### src/rtl/osc_clk_supervisor.sv
// Purpose: measures MON_CLK against CLK over fixed windows; after FAIL_LIMIT bad windows in a row it requests the backup clock and tracks the mux handshake.
// Latency: a MON_CLK edge is counted 3 cycles later; COUNT_VALID every WINDOW+1 cycles; SEL_ACK acted on 3 edges after it changes.
// Backpressure: none; the mux handshake is the SEL_REQ/SEL_ACK level pair, guarded by a sticky timeout flag.
module osc_clk_supervisor #(
  parameter int WINDOW      = 1000,
  parameter int EXPECT      = 400,
  parameter int TOL         = 8,
  parameter int FAIL_LIMIT  = 3,
  parameter int ACK_TIMEOUT = 256,
  parameter int CNT_W       = 16
) (
  input  logic             CLK,
  input  logic             RESET,
  input  logic             MON_CLK,
  input  logic             ENABLE,
  input  logic             CLEAR,
  input  logic             SEL_ACK,
  output logic             SEL_REQ,
  output logic             FAULT,
  output logic             SWITCH_TIMEOUT,
  output logic             COUNT_VALID,
  output logic [CNT_W-1:0] LAST_COUNT,
  output logic             IN_RANGE
);

  localparam int WIN_W = $clog2(WINDOW);
  localparam int TO_W  = $clog2(ACK_TIMEOUT + 1);

  localparam logic [WIN_W-1:0] WIN_LAST = WIN_W'(WINDOW - 1);
  localparam logic [TO_W-1:0]  TO_LAST  = TO_W'(ACK_TIMEOUT - 1);
  localparam logic [TO_W-1:0]  TO_MAX   = TO_W'(ACK_TIMEOUT);

  localparam logic [2:0] S_IDLE    = 3'd0;
  localparam logic [2:0] S_MEASURE = 3'd1;
  localparam logic [2:0] S_EVAL    = 3'd2;
  localparam logic [2:0] S_SWITCH  = 3'd3;
  localparam logic [2:0] S_BACKUP  = 3'd4;
  localparam logic [2:0] S_RESTORE = 3'd5;

  logic [2:0]       state;
  logic [WIN_W-1:0] win_cnt;
  logic [CNT_W-1:0] edge_cnt;
  logic [3:0]       fail_cnt;
  logic [TO_W-1:0]  to_cnt;

  logic mon_s1, mon_s2, mon_s3;
  logic ack_s1, ack_s2;

  logic                    mon_edge;
  logic [CNT_W-1:0]        edge_inc;
  logic signed [CNT_W+1:0] diff;
  logic signed [CNT_W+1:0] diff_abs;
  logic                    in_rng;
  logic [3:0]              fail_nxt;
  logic                    fail_trip;
  logic                    to_hit;
  logic                    clr_to;

  assign mon_edge = mon_s2 & ~mon_s3;
  assign edge_inc = (edge_cnt == '1) ? edge_cnt : edge_cnt + 1'b1;

  // Window result: signed distance from the expected count, two guard bits so EXPECT never wraps.
  assign diff     = $signed({2'b00, edge_cnt}) - $signed((CNT_W+2)'(EXPECT));
  assign diff_abs = diff[CNT_W+1] ? -diff : diff;
  assign in_rng   = (diff_abs <= $signed((CNT_W+2)'(TOL)));

  assign fail_nxt  = in_rng ? 4'd0 : ((fail_cnt == 4'hF) ? fail_cnt : fail_cnt + 4'd1);
  assign fail_trip = (fail_nxt >= 4'(FAIL_LIMIT));
  assign to_hit    = (to_cnt == TO_LAST);

  // CLEAR outside BACKUP only drops the timeout flag, and loses to a switchover taken in the same cycle.
  assign clr_to = CLEAR && (state != S_BACKUP) && !((state == S_EVAL) && ENABLE && fail_trip);

  // Synchronizers: MON_CLK gets an extra stage for rising-edge detection.
  always_ff @(posedge CLK) begin
    if (RESET) begin
      mon_s1 <= 1'b0;
      mon_s2 <= 1'b0;
      mon_s3 <= 1'b0;
      ack_s1 <= 1'b0;
      ack_s2 <= 1'b0;
    end else begin
      mon_s1 <= MON_CLK;
      mon_s2 <= mon_s1;
      mon_s3 <= mon_s2;
      ack_s1 <= SEL_ACK;
      ack_s2 <= ack_s1;
    end
  end

  // Supervisor FSM: measurement windows, switchover sequencing and restore.
  always_ff @(posedge CLK) begin
    if (RESET) begin
      state          <= S_IDLE;
      win_cnt        <= '0;
      edge_cnt       <= '0;
      fail_cnt       <= '0;
      to_cnt         <= '0;
      SEL_REQ        <= 1'b0;
      FAULT          <= 1'b0;
      SWITCH_TIMEOUT <= 1'b0;
      COUNT_VALID    <= 1'b0;
      LAST_COUNT     <= '0;
      IN_RANGE       <= 1'b0;
    end else begin
      COUNT_VALID <= 1'b0;
      if (clr_to) SWITCH_TIMEOUT <= 1'b0;

      case (state)
        S_IDLE: begin
          win_cnt  <= '0;
          edge_cnt <= '0;
          fail_cnt <= '0;
          if (ENABLE) state <= S_MEASURE;
        end

        S_MEASURE: begin
          if (!ENABLE) begin
            state    <= S_IDLE;
            win_cnt  <= '0;
            edge_cnt <= '0;
          end else begin
            if (mon_edge) edge_cnt <= edge_inc;
            if (win_cnt == WIN_LAST) state <= S_EVAL;
            else                     win_cnt <= win_cnt + 1'b1;
          end
        end

        S_EVAL: begin
          // Edges seen in this cycle are dropped: the next window starts from zero.
          win_cnt  <= '0;
          edge_cnt <= '0;
          if (!ENABLE) begin
            state <= S_IDLE;
          end else begin
            LAST_COUNT  <= edge_cnt;
            IN_RANGE    <= in_rng;
            COUNT_VALID <= 1'b1;
            fail_cnt    <= fail_nxt;
            if (fail_trip) begin
              SEL_REQ <= 1'b1;
              FAULT   <= 1'b1;
              to_cnt  <= '0;
              state   <= S_SWITCH;
            end else begin
              state <= S_MEASURE;
            end
          end
        end

        S_SWITCH: begin
          if (to_cnt != TO_MAX) to_cnt <= to_cnt + 1'b1;
          if (to_hit)           SWITCH_TIMEOUT <= 1'b1;
          if (ack_s2)           state <= S_BACKUP;
        end

        S_BACKUP: begin
          if (CLEAR) begin
            SEL_REQ        <= 1'b0;
            FAULT          <= 1'b0;
            SWITCH_TIMEOUT <= 1'b0;
            fail_cnt       <= '0;
            to_cnt         <= '0;
            state          <= S_RESTORE;
          end
        end

        S_RESTORE: begin
          if (to_cnt != TO_MAX) to_cnt <= to_cnt + 1'b1;
          if (to_hit)           SWITCH_TIMEOUT <= 1'b1;
          if (!ack_s2) begin
            win_cnt  <= '0;
            edge_cnt <= '0;
            state    <= S_MEASURE;
          end
        end

        default: state <= S_IDLE;
      endcase
    end
  end

endmodule

### config.mk
export PLATFORM = ihp-sg13g2
export DESIGN_NAME = osc_clk_supervisor
export DESIGN_NICKNAME = d
export VERILOG_FILES = /design/src/rtl/osc_clk_supervisor.sv
export SDC_FILE = /design/constraint.sdc
export NUM_CORES = 1
export LEC_CHECK = 0
export BUFFER_PORTS_ARGS = -buffer_cell sg13g2_buf_4
export CAP_MARGIN = 15
export CORE_ASPECT_RATIO = 1.25
export CORE_MARGIN = 22
export CORE_UTILIZATION = 40
export CTS_CLUSTER_DIAMETER = 60
export DETAILED_ROUTE_END_ITERATION = 6
export GPL_ROUTABILITY_DRIVEN = 0
export PLACE_DENSITY = 0.66
export SYNTH_ARGS = -nofsm -noshare
export SYNTH_HDL_FRONTEND = slang
export SYNTH_SLANG_ARGS = --single-unit
### constraint.sdc
create_clock -name CLK -period 1.9 [get_ports CLK]
set_input_delay 0.19 -clock CLK [delete_from_list [all_inputs] [get_ports CLK]]
set_output_delay 0.19 -clock CLK [all_outputs]
set_load 0.005 [all_outputs]
# Yosys cells after proc, flatten, opt, wreduce, memory -nomap -nowiden
# Cells that the tools add are included.
# word_totals
reg_bits	67
in_bits	6
out_inout_bits	21
# classes
n_addsub	6
n_lt_le_gt_ge	2
n_eq_ne	22
n_mux	38
bitwise	3
reduce_logical	20
# op_table
op	n
2-to-1 mux 16 bit	4
case mux 16 bit (3 select lines)	1
2-to-1 mux 9 bit	4
2-to-1 mux 10 bit	3
case mux 10 bit (3 select lines)	1
case mux 9 bit (3 select lines)	1
<= comparator 18 x 5 -> 1 bit, second input constant	1
2-to-1 mux 18 bit	1
2-to-1 mux 3 bit	6
negator 17 -> 18 bit	1
case mux 3 bit (6 select lines)	1
subtractor 16 x 9 -> 17 bit, second input constant	1
adder 16 x 1 -> 16 bit, second input constant	1
equality test 16 bit, second input constant	1
2-to-1 mux 4 bit	4
!= test 3 bit, second input constant	5
!= test 2 bit, second input constant	6
case mux 4 bit (3 select lines)	1
adder 10 x 1 -> 10 bit, second input constant	1
equality test 10 bit, second input constant	1
AND reduction 5 bit	2
adder 9 x 1 -> 9 bit, second input constant	1
equality test 9 x 8 -> 1 bit, second input constant	1
!= test 9 bit, second input constant	1
other kinds (21)	41

# Logic depth before layout (Yosys ltp)
# Gate-level depths: netlist of run 1.
# depth
word_depth	12
ltp_mapped	9

# Least setup slack after synthesis of run 1
# OpenSTA, ideal clock, no wires.
# synth_timing
kind	flip-flop to flip-flop
from	register edge_cnt[4]
to	register to_cnt[8]
arrival_time_ns	1.241
required_ns	1.783
slack_ns	0.541
stages_incl_launch_ff	10
synth_period_minus_slack_ns	1.359
path_cell_list	dfrbpq_1 > buf_8 > nor2b_1 > mux2_1 > nor4_1 > nand3_1 > a22oi_1 > buf_2 > or2_1 > a21o_1
# synth_between
elab_chain_cells	8
# synth_rtl
item	line	text
from (decl)	42	logic [CNT_W-1:0] edge_cnt;
from (signal assigned)	123	if (mon_edge) edge_cnt <= edge_inc;
subtractor 16 x 9 -> 17 bit *	63	assign diff = $signed({2'b00, edge_cnt}) - $signed((CNT_W+2)'(EXPECT));
negator 17 -> 18 bit	64	assign diff_abs = diff[CNT_W+1] ? -diff : diff;
2-to-1 mux 18 bit *	64	
<= comparator 18 x 5 -> 1 bit *	65	assign in_rng = (diff_abs <= $signed((CNT_W+2)'(TOL)));
2-to-1 mux 4 bit *	67	assign fail_nxt = in_rng ? 4'd0 : ((fail_cnt == 4'hF) ? fail_cnt : fail_cnt + 4'd1);
>= comparator 4 x 2 -> 1 bit *	68	assign fail_trip = (fail_nxt >= 4'(FAIL_LIMIT));
!= test 2 bit (no source line) *	--	
AND reduction 5 bit (no source line) *	--	
to (signal assigned)	152	if (to_cnt != TO_MAX) to_cnt <= to_cnt + 1'b1;
to (signal assigned)	169	if (to_cnt != TO_MAX) to_cnt <= to_cnt + 1'b1;
to (decl)	44	logic [TO_W-1:0] to_cnt;
# Mark *: on every way between the ends. The rest lies on a longest branch, timed or not.
# A chain may end at the register's enable or synchronous reset.

# Worst setup path after layout of run 1
# layout_timing
from	register edge_cnt[4]
to	register to_cnt[4]
# The elaborated chain is that of the path after synthesis.

==> reports/qor.csv, run 1 <==
metric,value,unit
total chip power,0.003920,W
CTS H-tree depth,4,
post-synth cell types,36,
"Setup Fix Bufs, Post-CTS",0,
WL Metal3,5.117,mm
synthesized instance count,438,
Clock Path Buffers,2,
highest-delay cell along the critical path,dfrbpq_1,
Num CTS Buffers,17,
# port buffers,26,
Worst Hold Depth,2,
LEAKAGE,567.0,nW
Hold Crit Start,MON_CLK,
slew margin rel.,87.19,%
synthesized flop and latch total,67,
Routed Antenna Nets,0,
Clock power frac,45.8,%
MaxCap Viol Count,0,
setup_tns,0,ps
number of global-route vias before repair,3313,
"leading cell types in the layout, fill and taps excluded","67 x dfrbpq_1, 67 x tiehi, 61 x nand2_1, 54 x a21oi_1, 39 x nor2_1",
1st-iter DRT viols,184,
failing checks,max-fanout violations,
WP data required,2070,ps
outcome,"complete, but fails checks",
max layer used,Metal4,
part of the power in registers,49.6,%
first-pass GRT wire length,20.10,mm
fraction of layout cells with a size suffix above 1,9.139,%
largest net degree at the start of global routing,17,
Final Cycle Share,86.34,%
"Clk Latency, worst-skew pair",300,ps
sw frac,16.66,%
Syn Area/Cell,15.56,um2
"critical path fanouts, max",7,
r2r startpoint,edge_cnt[4],
Placed Cells incl. Taps,539,
main flop type after synthesis,dfrbpq_1,
clk_skew,5.771,ps
gr ovfl total,0,
pins over their fanout limit,1,
I/O pin count,27,
Final Hold Vio Count,0,
Critical R2R Capture,to_cnt[4],
power density cells,467.0,nW/um2
Psw,0.0006532,W
post-route cell area,8393,um2
root buffer cell,buf_8,
die area,30540,um2
fin cells,569,
CTS tree,built,
# rows,38,
Final Critical Period,1640,ps
fin nets,564,
crit path cell chain,buf_1 -> nor2b_1 -> and4_1 -> or3_1 -> nand3_1 -> a22oi_1 -> buf_1 -> o21ai_1 -> a21oi_1,
total track usage,5.808,%
die extent in y,190.0,um
hold worst-path end,mon_s1,
Worst R2R Path Depth,9,
Avg WL per Cell,21.88,um
"slowest stage delay, CP",220,ps
Peak VDD IR,5309,uV
Slew @ Worst Pin,321.3,ps
Synth Cell Area,6817,um2
wire length on Metal4,495,um
P&R area growth vs syn,23.13,%
Post-CTS Resized,0,
Clock transition at path regs,30,ps
Pre-antenna DRT Iters,4,
CTS Hold Bufs,0,
Syn. warnings,1,
DPL Wire Length,9.402,mm
FILL cells,973,
Clock Sink Count,67,
WL Metal2,6.838,mm
Vias,3352,
crit end category,register,
fin. max-slew vios,0,
starting density of the core,40.69,%
f_max,609.6,MHz
Int Pwr,0.003266,W
tap cells,0,
final wirelength,12.45,mm
via density per instance,5.891,
cell mode on critical path,buf_1,
unrepaired setup endpoints after global routing,no,
reg2reg setup slack,260,ps
core area,16750,um2
Crit Path Class,register to register,
crit path launch type,register,
Placement Cell Area,7573,um2
initial antenna violation count,0,
n_diodes,0,
CP arrival,1810,ps
Setup-failing EPs final,0,
Comb pwr share,4.6,%
post-synthesis sequential area ratio,48.15,%
Post-route DRC,0,
chip width,160.8,um
Hold Path Class,primary input to register,
[state kept, by name, indices dropped and copies added, names as in the netlist]
signal,cells
LAST_COUNT,16
edge_cnt,16
win_cnt,10
to_cnt,9
fail_cnt,4
state,3
COUNT_VALID,1
FAULT,1
IN_RANGE,1
SWITCH_TIMEOUT,1
ack_s1,1
ack_s2,1
mon_s1,1
mon_s2,1
mon_s3,1
[logic make-up after synthesis]
group	Yosys count	share of synthesized area, %
compound gates	99	14.16
flops	67	48.15
simple gates	221	28.93
xor+xnor	8	1.704
other cells	1	0.1065
mux	3	0.7985
buf+inv	39	6.149
[cell usage after synthesis (9+ instances only)]
| cell type | count | area, um2 |
|---|---|---|
| a21oi_1 | 54 | 489.9 |
| and2_1 | 13 | 117.9 |
| buf_1 | 9 | 65.32 |
| dfrbpq_1 | 67 | 3282 |
| inv_1 | 18 | 97.98 |
| nand2_1 | 61 | 442.7 |
| nand3_1 | 27 | 244.9 |
| nand4_1 | 9 | 97.98 |
| nor2_1 | 39 | 283.0 |
| nor2b_1 | 14 | 127.0 |
| nor3_1 | 17 | 154.2 |
| o21ai_1 | 27 | 244.9 |
[critical path: cells and delay by family, from the launching register on]
family                 cells  cell delay (ps)
AOI/OAI and AO/OA          3              390
DFF                        1              220
buffers and inverters      2              350
and+or+nand+nor            4              550
[through the flow]
| stage | util (%) | hold WS (ps) | setup WS [ps] |
|---|---|---|---|
| 2_1_floorplan | - | 246.0 | 541.1 |
| 3_3_place_gp | 45.20 | 249.4 | 379.9 |
| 3_5_place_dp | 45.20 | 250.6 | 320.8 |
| 4_1_cts | 50.10 | 26.88 | 272.4 |
| 5_1_grt | 50.10 | 24.43 | 127.8 |
| 6_report | 50.10 | 47.22 | 259.6 |
[area by class of cell]
class,instances,area (um2),area share (%)
clock buffer,17,749.3,8.928
tie,67,486.3,5.793
timing repair buffer,56,598.8,7.134
inverter,18,97.98,1.167
clock inverter,13,70.76,0.8431
multi-input combinational,331,3108,37.03
sequential,67,3282,39.11
[how the worst max path moves through the flow]
stage,end,startpoint
CTS,to_cnt[4],edge_cnt[4]
detailed placement,to_cnt[4],edge_cnt[4]
finish,to_cnt[4],edge_cnt[4]
global placement,state[1],edge_cnt[4]
floorplan,to_cnt[8],edge_cnt[4]
global route,to_cnt[4],edge_cnt[4]
[routing by layer]
layer / track usage [%] / up-vias
Metal5: 0 / -
Metal4: 0 / 0
Metal3: 8.561 / 93
Metal2: 15.51 / 1497
Metal1: - / 1762
[power groups by stage]
stage	Clock, W	Sequential [W]	Combinational, W
floorplan	0	0.00196	0.000140
global placement	0	0.00196	0.000175
detailed placement	0	0.00196	0.000179
CTS	0.00183	0.00194	0.000180
global route	0.00189	0.00194	0.000205
finish	0.00179	0.00194	0.000182
(Power assumes the default switching activity.)
==> run 2: changes to the inputs <==
CORE_ASPECT_RATIO = 1.2   (was 1.25)
==> run 2 against run 1 <==
  * The run still ends with max-fanout violations unresolved
  * Via count is 1.8% lower
  * Non-clock buffer count is 3 higher
  * Sequential share of layout area down 0.084 points
  * Combinational power about the same
  * Largest cell class unchanged
  * Final cell count is 0.53% higher
  * Critical endpoint is now to_cnt[1]
  * Wire length shrank 2.6%
  * Clock skew increased by 3.0 ps
  * Count of clock-buffer cells in the layout unchanged
  * Register-to-register slack got worse by 40 ps
  * Setup slack lost 35 ps
==> reports/qor.csv, run 2 (synthesis results as in run 1) <==
metric,value,unit,change
outcome,"complete, but fails checks",,
failing checks,max-fanout violations,,
CTS Hold Bufs,0,,unchanged
Hold Path Class,primary input to register,,
Num CTS Buffers,17,,unchanged
total track usage,5.799,%,-0.0084 points
Clock Sink Count,67,,unchanged
top flop regs,"LAST_COUNT (16), edge_cnt (16), win_cnt (10)",,
1st-iter DRT viols,184,,unchanged
Final Cycle Share,88.20,%,+1.9 points
power density cells,466.9,nW/um2,about the same
WL Metal3,4.796,mm,-6.3%
initial antenna violation count,0,,unchanged
# port buffers,26,,unchanged
Crit Path Class,register to register,,
crit path launch type,register,,
"Setup Fix Bufs, Post-CTS",0,,unchanged
LEAKAGE,554.5,nW,-2.2%
Placed Cells incl. Taps,542,,+0.56%
Peak VDD IR,28910,uV,+440%
area occupied by registers,3282,um2,unchanged
number of global-route vias before repair,3217,,-2.9%
Fin Hold WS,41.74,ps,-5.479 ps
Avg WL per Cell,21.20,um,-3.1%
fin. max-slew vios,0,,unchanged
fraction of layout cells with a size suffix above 1,8.741,%,-0.40 points
Final Hold Vio Count,0,,unchanged
core area,16650,um2,-0.63%
final wirelength,12.13,mm,-2.6%
slew margin rel.,82.50,%,-4.7 points
Vias,3293,,-1.8%
"critical path fanouts, max",8,,+1
fin cells,572,,+0.53%
unrepaired setup endpoints after global routing,no,,
WP data required,2060,ps,about the same
CTS H-tree depth,4,,unchanged
"leading cell types in the layout, fill and taps excluded","67 x dfrbpq_1, 67 x tiehi, 61 x nand2_1, 54 x a21oi_1, 39 x nor2_1",,
starting density of the core,40.94,%,+0.26 points
pins over their fanout limit,1,,unchanged
multi-input logic area,3108,um2,unchanged
n_diodes,0,,unchanged
FILL cells,977,,+0.41%
Routed Antenna Nets,0,,unchanged
setup_tns,0,ps,unchanged
f_max,596.7,MHz,-2.1%
Post-route DRC,0,,unchanged
Finished Core Util,50.52,%,+0.43 points
tap cells,0,,unchanged
"Clk Latency, worst-skew pair",300,ps,about the same
P&R area growth vs syn,23.40,%,
via density per instance,5.757,,-2.3%
die extent in y,187.0,um,-1.6%
I/O pin count,27,,unchanged
DPL Wire Length,9.056,mm,-3.7%
CTS tree,built,,
WL Metal2,6.909,mm,+1.0%
Clock Path Buffers,2,,unchanged
clk_skew,8.797,ps,+3.027 ps
Final Critical Period,1676,ps,+35.39 ps
largest net degree at the start of global routing,17,,unchanged
MaxCap Viol Count,0,,unchanged
wire length on Metal4,420,um,-15%
Post-CTS Resized,0,,unchanged
root buffer cell,buf_8,,
die area,30510,um2,about the same
Clock transition at path regs,30,ps,about the same
gr ovfl total,0,,unchanged
# rows,37,,-2.6%
first-pass GRT wire length,19.81,mm,-1.4%
chip width,163.2,um,+1.5%
Slew @ Worst Pin,438.8,ps,+117.5 ps
Setup-failing EPs final,0,,unchanged
crit end category,register,,
fin nets,567,,+0.53%
Pre-antenna DRT Iters,4,,unchanged
CP arrival,1840,ps,+30 ps
[run 2: cell type report]
type,instances,share of cell area (%)
repair buffers,59,7.334
clock inverters,13,0.8412
multi-input cells,331,36.95
tie cells,67,5.781
clock buffers,17,8.909
flip-flops and latches,67,39.02
inverters,18,1.165
[run 2: worst paths after layout]
check | startpoint | to | slack (ps) | cells after the start
worst max register to register | edge_cnt[4] | to_cnt[1] | 220 | 9
worst min-delay path | RESET | edge_cnt[10] | 40 | 2
worst min register to register | ack_s1 | ack_s2 | 250 | 1
worst max-delay path | edge_cnt[4] | to_cnt[1] | 220 | 9
[run 2: per-layer routing]
layer / global-route usage, % / part of all wire, %
Metal5: 0 / 0
Metal4: 0.01525 / 3.5
Metal3: 8.225 / 40
Metal2: 15.95 / 57
[run 2: critical path, cell delays in order (launching register included)]
cell      delay (ps)
dfrbpq_1         200
buf_1            160
nor2b_1          130
and4_1           200
or3_1            100
nand3_1          100
a22oi_1          290
buf_1            190
o21ai_1           90
a21oi_1           70
[run 2: power breakdown]
| part | internal, W | switching, W |
|---|---|---|
| sequential | 0.00193 | 0.0000104 |
| clock | 0.00128 | 0.000521 |
| combinational | 0.0000554 | 0.000129 |
| total | 0.00327 | 0.000660 |
[run 2: stage by stage]
step / power (W) / worst slack [ps] / cell area (um2)
CTS: 0.003960 / 246.8 / 8412
finish: 0.003927 / 224.2 / 8412
global route: 0.004048 / 106.8 / 8412
detailed placement: 0.002139 / 268.7 / 7591
floorplan: 0.002096 / 541.1 / 7296
global placement: 0.002137 / 292.1 / 7591
==> run 3: changes to the inputs <==
CORE_UTILIZATION = 60   (was 40)
PLACE_DENSITY = 0.9   (was 0.66)
clock period = 1.98 ns   (was 1.9 ns; I/O delays follow)
==> run 3 against run 2 <==
  * The run still ends with max-fanout violations unresolved
  * Die area fell by 26%
  * Critical path depth is 1 lower
  * Flip-flop and latch count unchanged
  * Sequential power fell by 4%
  * Design area decreased by 4.2%
  * Clock power fell by 43%
  * Maximum frequency fell by 5.3%
  * Wire length is 2.2% lower
  * Critical path type unchanged
  * Clock skew hardly changed
==> reports/qor.csv, run 3 (synthesis results as in run 1) <==
metric,value,unit,change
1st-iter DRT viols,248,,+35%
MaxCap Viol Count,0,,unchanged
gr ovfl total,0,,unchanged
top flop regs,"LAST_COUNT (16), edge_cnt (16), win_cnt (10)",,
"Clk Latency, worst-skew pair",340,ps,+40 ps
Metal4 usage,0.3460,%,+0.33 points
"slowest stage delay, CP",270,ps,-20 ps
GRT Metal3 Usage,10.55,%,+2.3 points
CTS H-tree depth,4,,unchanged
f_max,565.3,MHz,-5.3%
WP data required,2210,ps,+150 ps
Clock power frac,33.4,%,-12 points
part of the power in registers,60.9,%,+11 points
sw frac,17.15,%,+0.34 points
pins over their fanout limit,1,,unchanged
Clock Path Buffers,2,,unchanged
CTS tree,built,,
WP depth,8,,-1
final wirelength,11.86,mm,-2.2%
Worst Hold Depth,3,,+1
first-pass GRT wire length,19.67,mm,-0.73%
slew margin rel.,81.05,%,-1.4 points
FILL cells,515,,-47%
Worst Path Buf+Inv,1,,-1
"leading cell types in the layout, fill and taps excluded","67 x dfrbpq_1, 67 x tiehi, 61 x nand2_1, 54 x a21oi_1, 39 x nor2_1",,
setup_tns,0,ps,unchanged
fraction of layout cells with a size suffix above 1,8.772,%,+0.031 points
fin nets,565,,-0.35%
multi-input logic area,3108,um2,unchanged
area occupied by registers,3282,um2,unchanged
Fin Hold WS,107.1,ps,+65.40 ps
n_diodes,0,,unchanged
tap cells,0,,unchanged
Clock transition at path regs,30,ps,about the same
Psw,0.0005247,W,-21%
crit path launch type,register,,
Slew @ Worst Pin,475.1,ps,+36.28 ps
Peak VDD IR,8844,uV,-69%
largest net degree at the start of global routing,17,,unchanged
Final Critical Period,1769,ps,+93.02 ps
# rows,30,,-19%
via density per instance,5.853,,+1.7%
Post-CTS Resized,0,,unchanged
Setup-failing EPs final,0,,unchanged
"critical path fanouts, max",8,,unchanged
Hold Path Class,primary input to register,,
Clock Sink Count,67,,unchanged
Int Pwr,0.002535,W,-22%
chip width,141.3,um,-13%
clk_skew,9.070,ps,+0.2728 ps
root buffer cell,buf_4,,
power density cells,379.7,nW/um2,-19%
crit end category,register,,
core area,11000,um2,-34%
total track usage,7.615,%,+1.8 points
I/O pin count,27,,unchanged
failing checks,max-fanout violations,,
Comb pwr share,5.7,%,+1.0 points
Final Cycle Share,89.34,%,+1.1 points
Avg WL per Cell,20.81,um,-1.8%
DPL Wire Length,8.986,mm,-0.78%
unrepaired setup endpoints after global routing,no,,
Final Hold Vio Count,0,,unchanged
die area,22720,um2,-26%
outcome,"complete, but fails checks",,
initial antenna violation count,0,,unchanged
number of global-route vias before repair,3292,,+2.3%
Crit Path Class,register to register,,
LEAKAGE,225.0,nW,-59%
P&R area growth vs syn,18.21,%,
die extent in y,160.8,um,-14%
CP arrival,2000,ps,+160 ps
Vias,3336,,+1.3%
Num CTS Buffers,17,,unchanged
top cell family by delay on the critical path,simple AND/OR/NAND/NOR gates,,
grt peak-use layer,Metal2,,
starting density of the core,62.00,%,+21 points
fin. max-slew vios,0,,unchanged
highest-delay cell along the critical path,a22oi_1,,
Post-route DRC,0,,unchanged
crit path cell chain,nor3_1 -> and4_1 -> or3_1 -> nand3_1 -> a22oi_1 -> buf_1 -> or2_1 -> a21o_1,,
Routed Antenna Nets,0,,unchanged
Metal2 Usage GRT,20.80,%,+4.8 points
# port buffers,26,,unchanged
Worst R2R Path Depth,8,,-1
Pre-antenna DRT Iters,5,,+1
==> run 3: cell count changes in the layout (fill, tap and decap cells not counted), sizes merged <==
cell,change
dlygate4sd3,+2
buf,-4
==> run 3: power by group through the flow <==
stage,Combinational [W],Sequential [W],Clock (W)
after floorplan,0.000134,0.00188,0
after global placement,0.000162,0.00188,0
after detailed placement,0.000166,0.00188,0
after CTS,0.000170,0.00186,0.00104
after global routing,0.000196,0.00186,0.00110
final,0.000175,0.00186,0.00102
==> run 3: tightest hold or removal path, cell delays in order <==
cell and delay [ps]:
buf_4 70, a21oi_1 60, or2_1 60
==> run 3: final timing paths <==
| path | start | endpoint | slack [ps] |
|---|---|---|---|
| max | edge_cnt[0] | to_cnt[8] | 210 |
| min | CLEAR | SWITCH_TIMEOUT | 110 |
| max reg2reg | edge_cnt[0] | to_cnt[8] | 210 |
| min reg2reg | ack_s1 | ack_s2 | 260 |
==> run 3: timing repair <==
item | CTS | global route
endpoints found under the hold margin | 2 | 0
setup buffers | 0 | 0
hold buffers | 2 | 0
==> run 3: per-layer routing <==
layer   vias up  wire length [um]
Metal5        -                28
Metal4        4               545
Metal3      101              4647
Metal2     1477              6640
Metal1     1754                 -
==> run 3: through the flow <==
stage	area, um2	util [%]	std cells	power (W)	worst slack (ps)
floorplan	7296	-	504	0.002011	621.1
global placement	7562	68.78	538	0.002043	362.4
detailed placement	7562	68.78	538	0.002048	258.3
CTS	8058	73.28	570	0.003074	237.8
global route	8058	73.28	570	0.003157	77.15
finish	8058	73.28	570	0.003060	211.2
==> run 3: layout make-up <==
cell class                 count  area share (%)
tie                           67           6.035
clock inverter                13          0.8782
multi-input combinational    331           38.57
sequential                    67           40.73
inverter                      18           1.216
clock buffer                  17           4.864
timing repair buffer          57           7.701
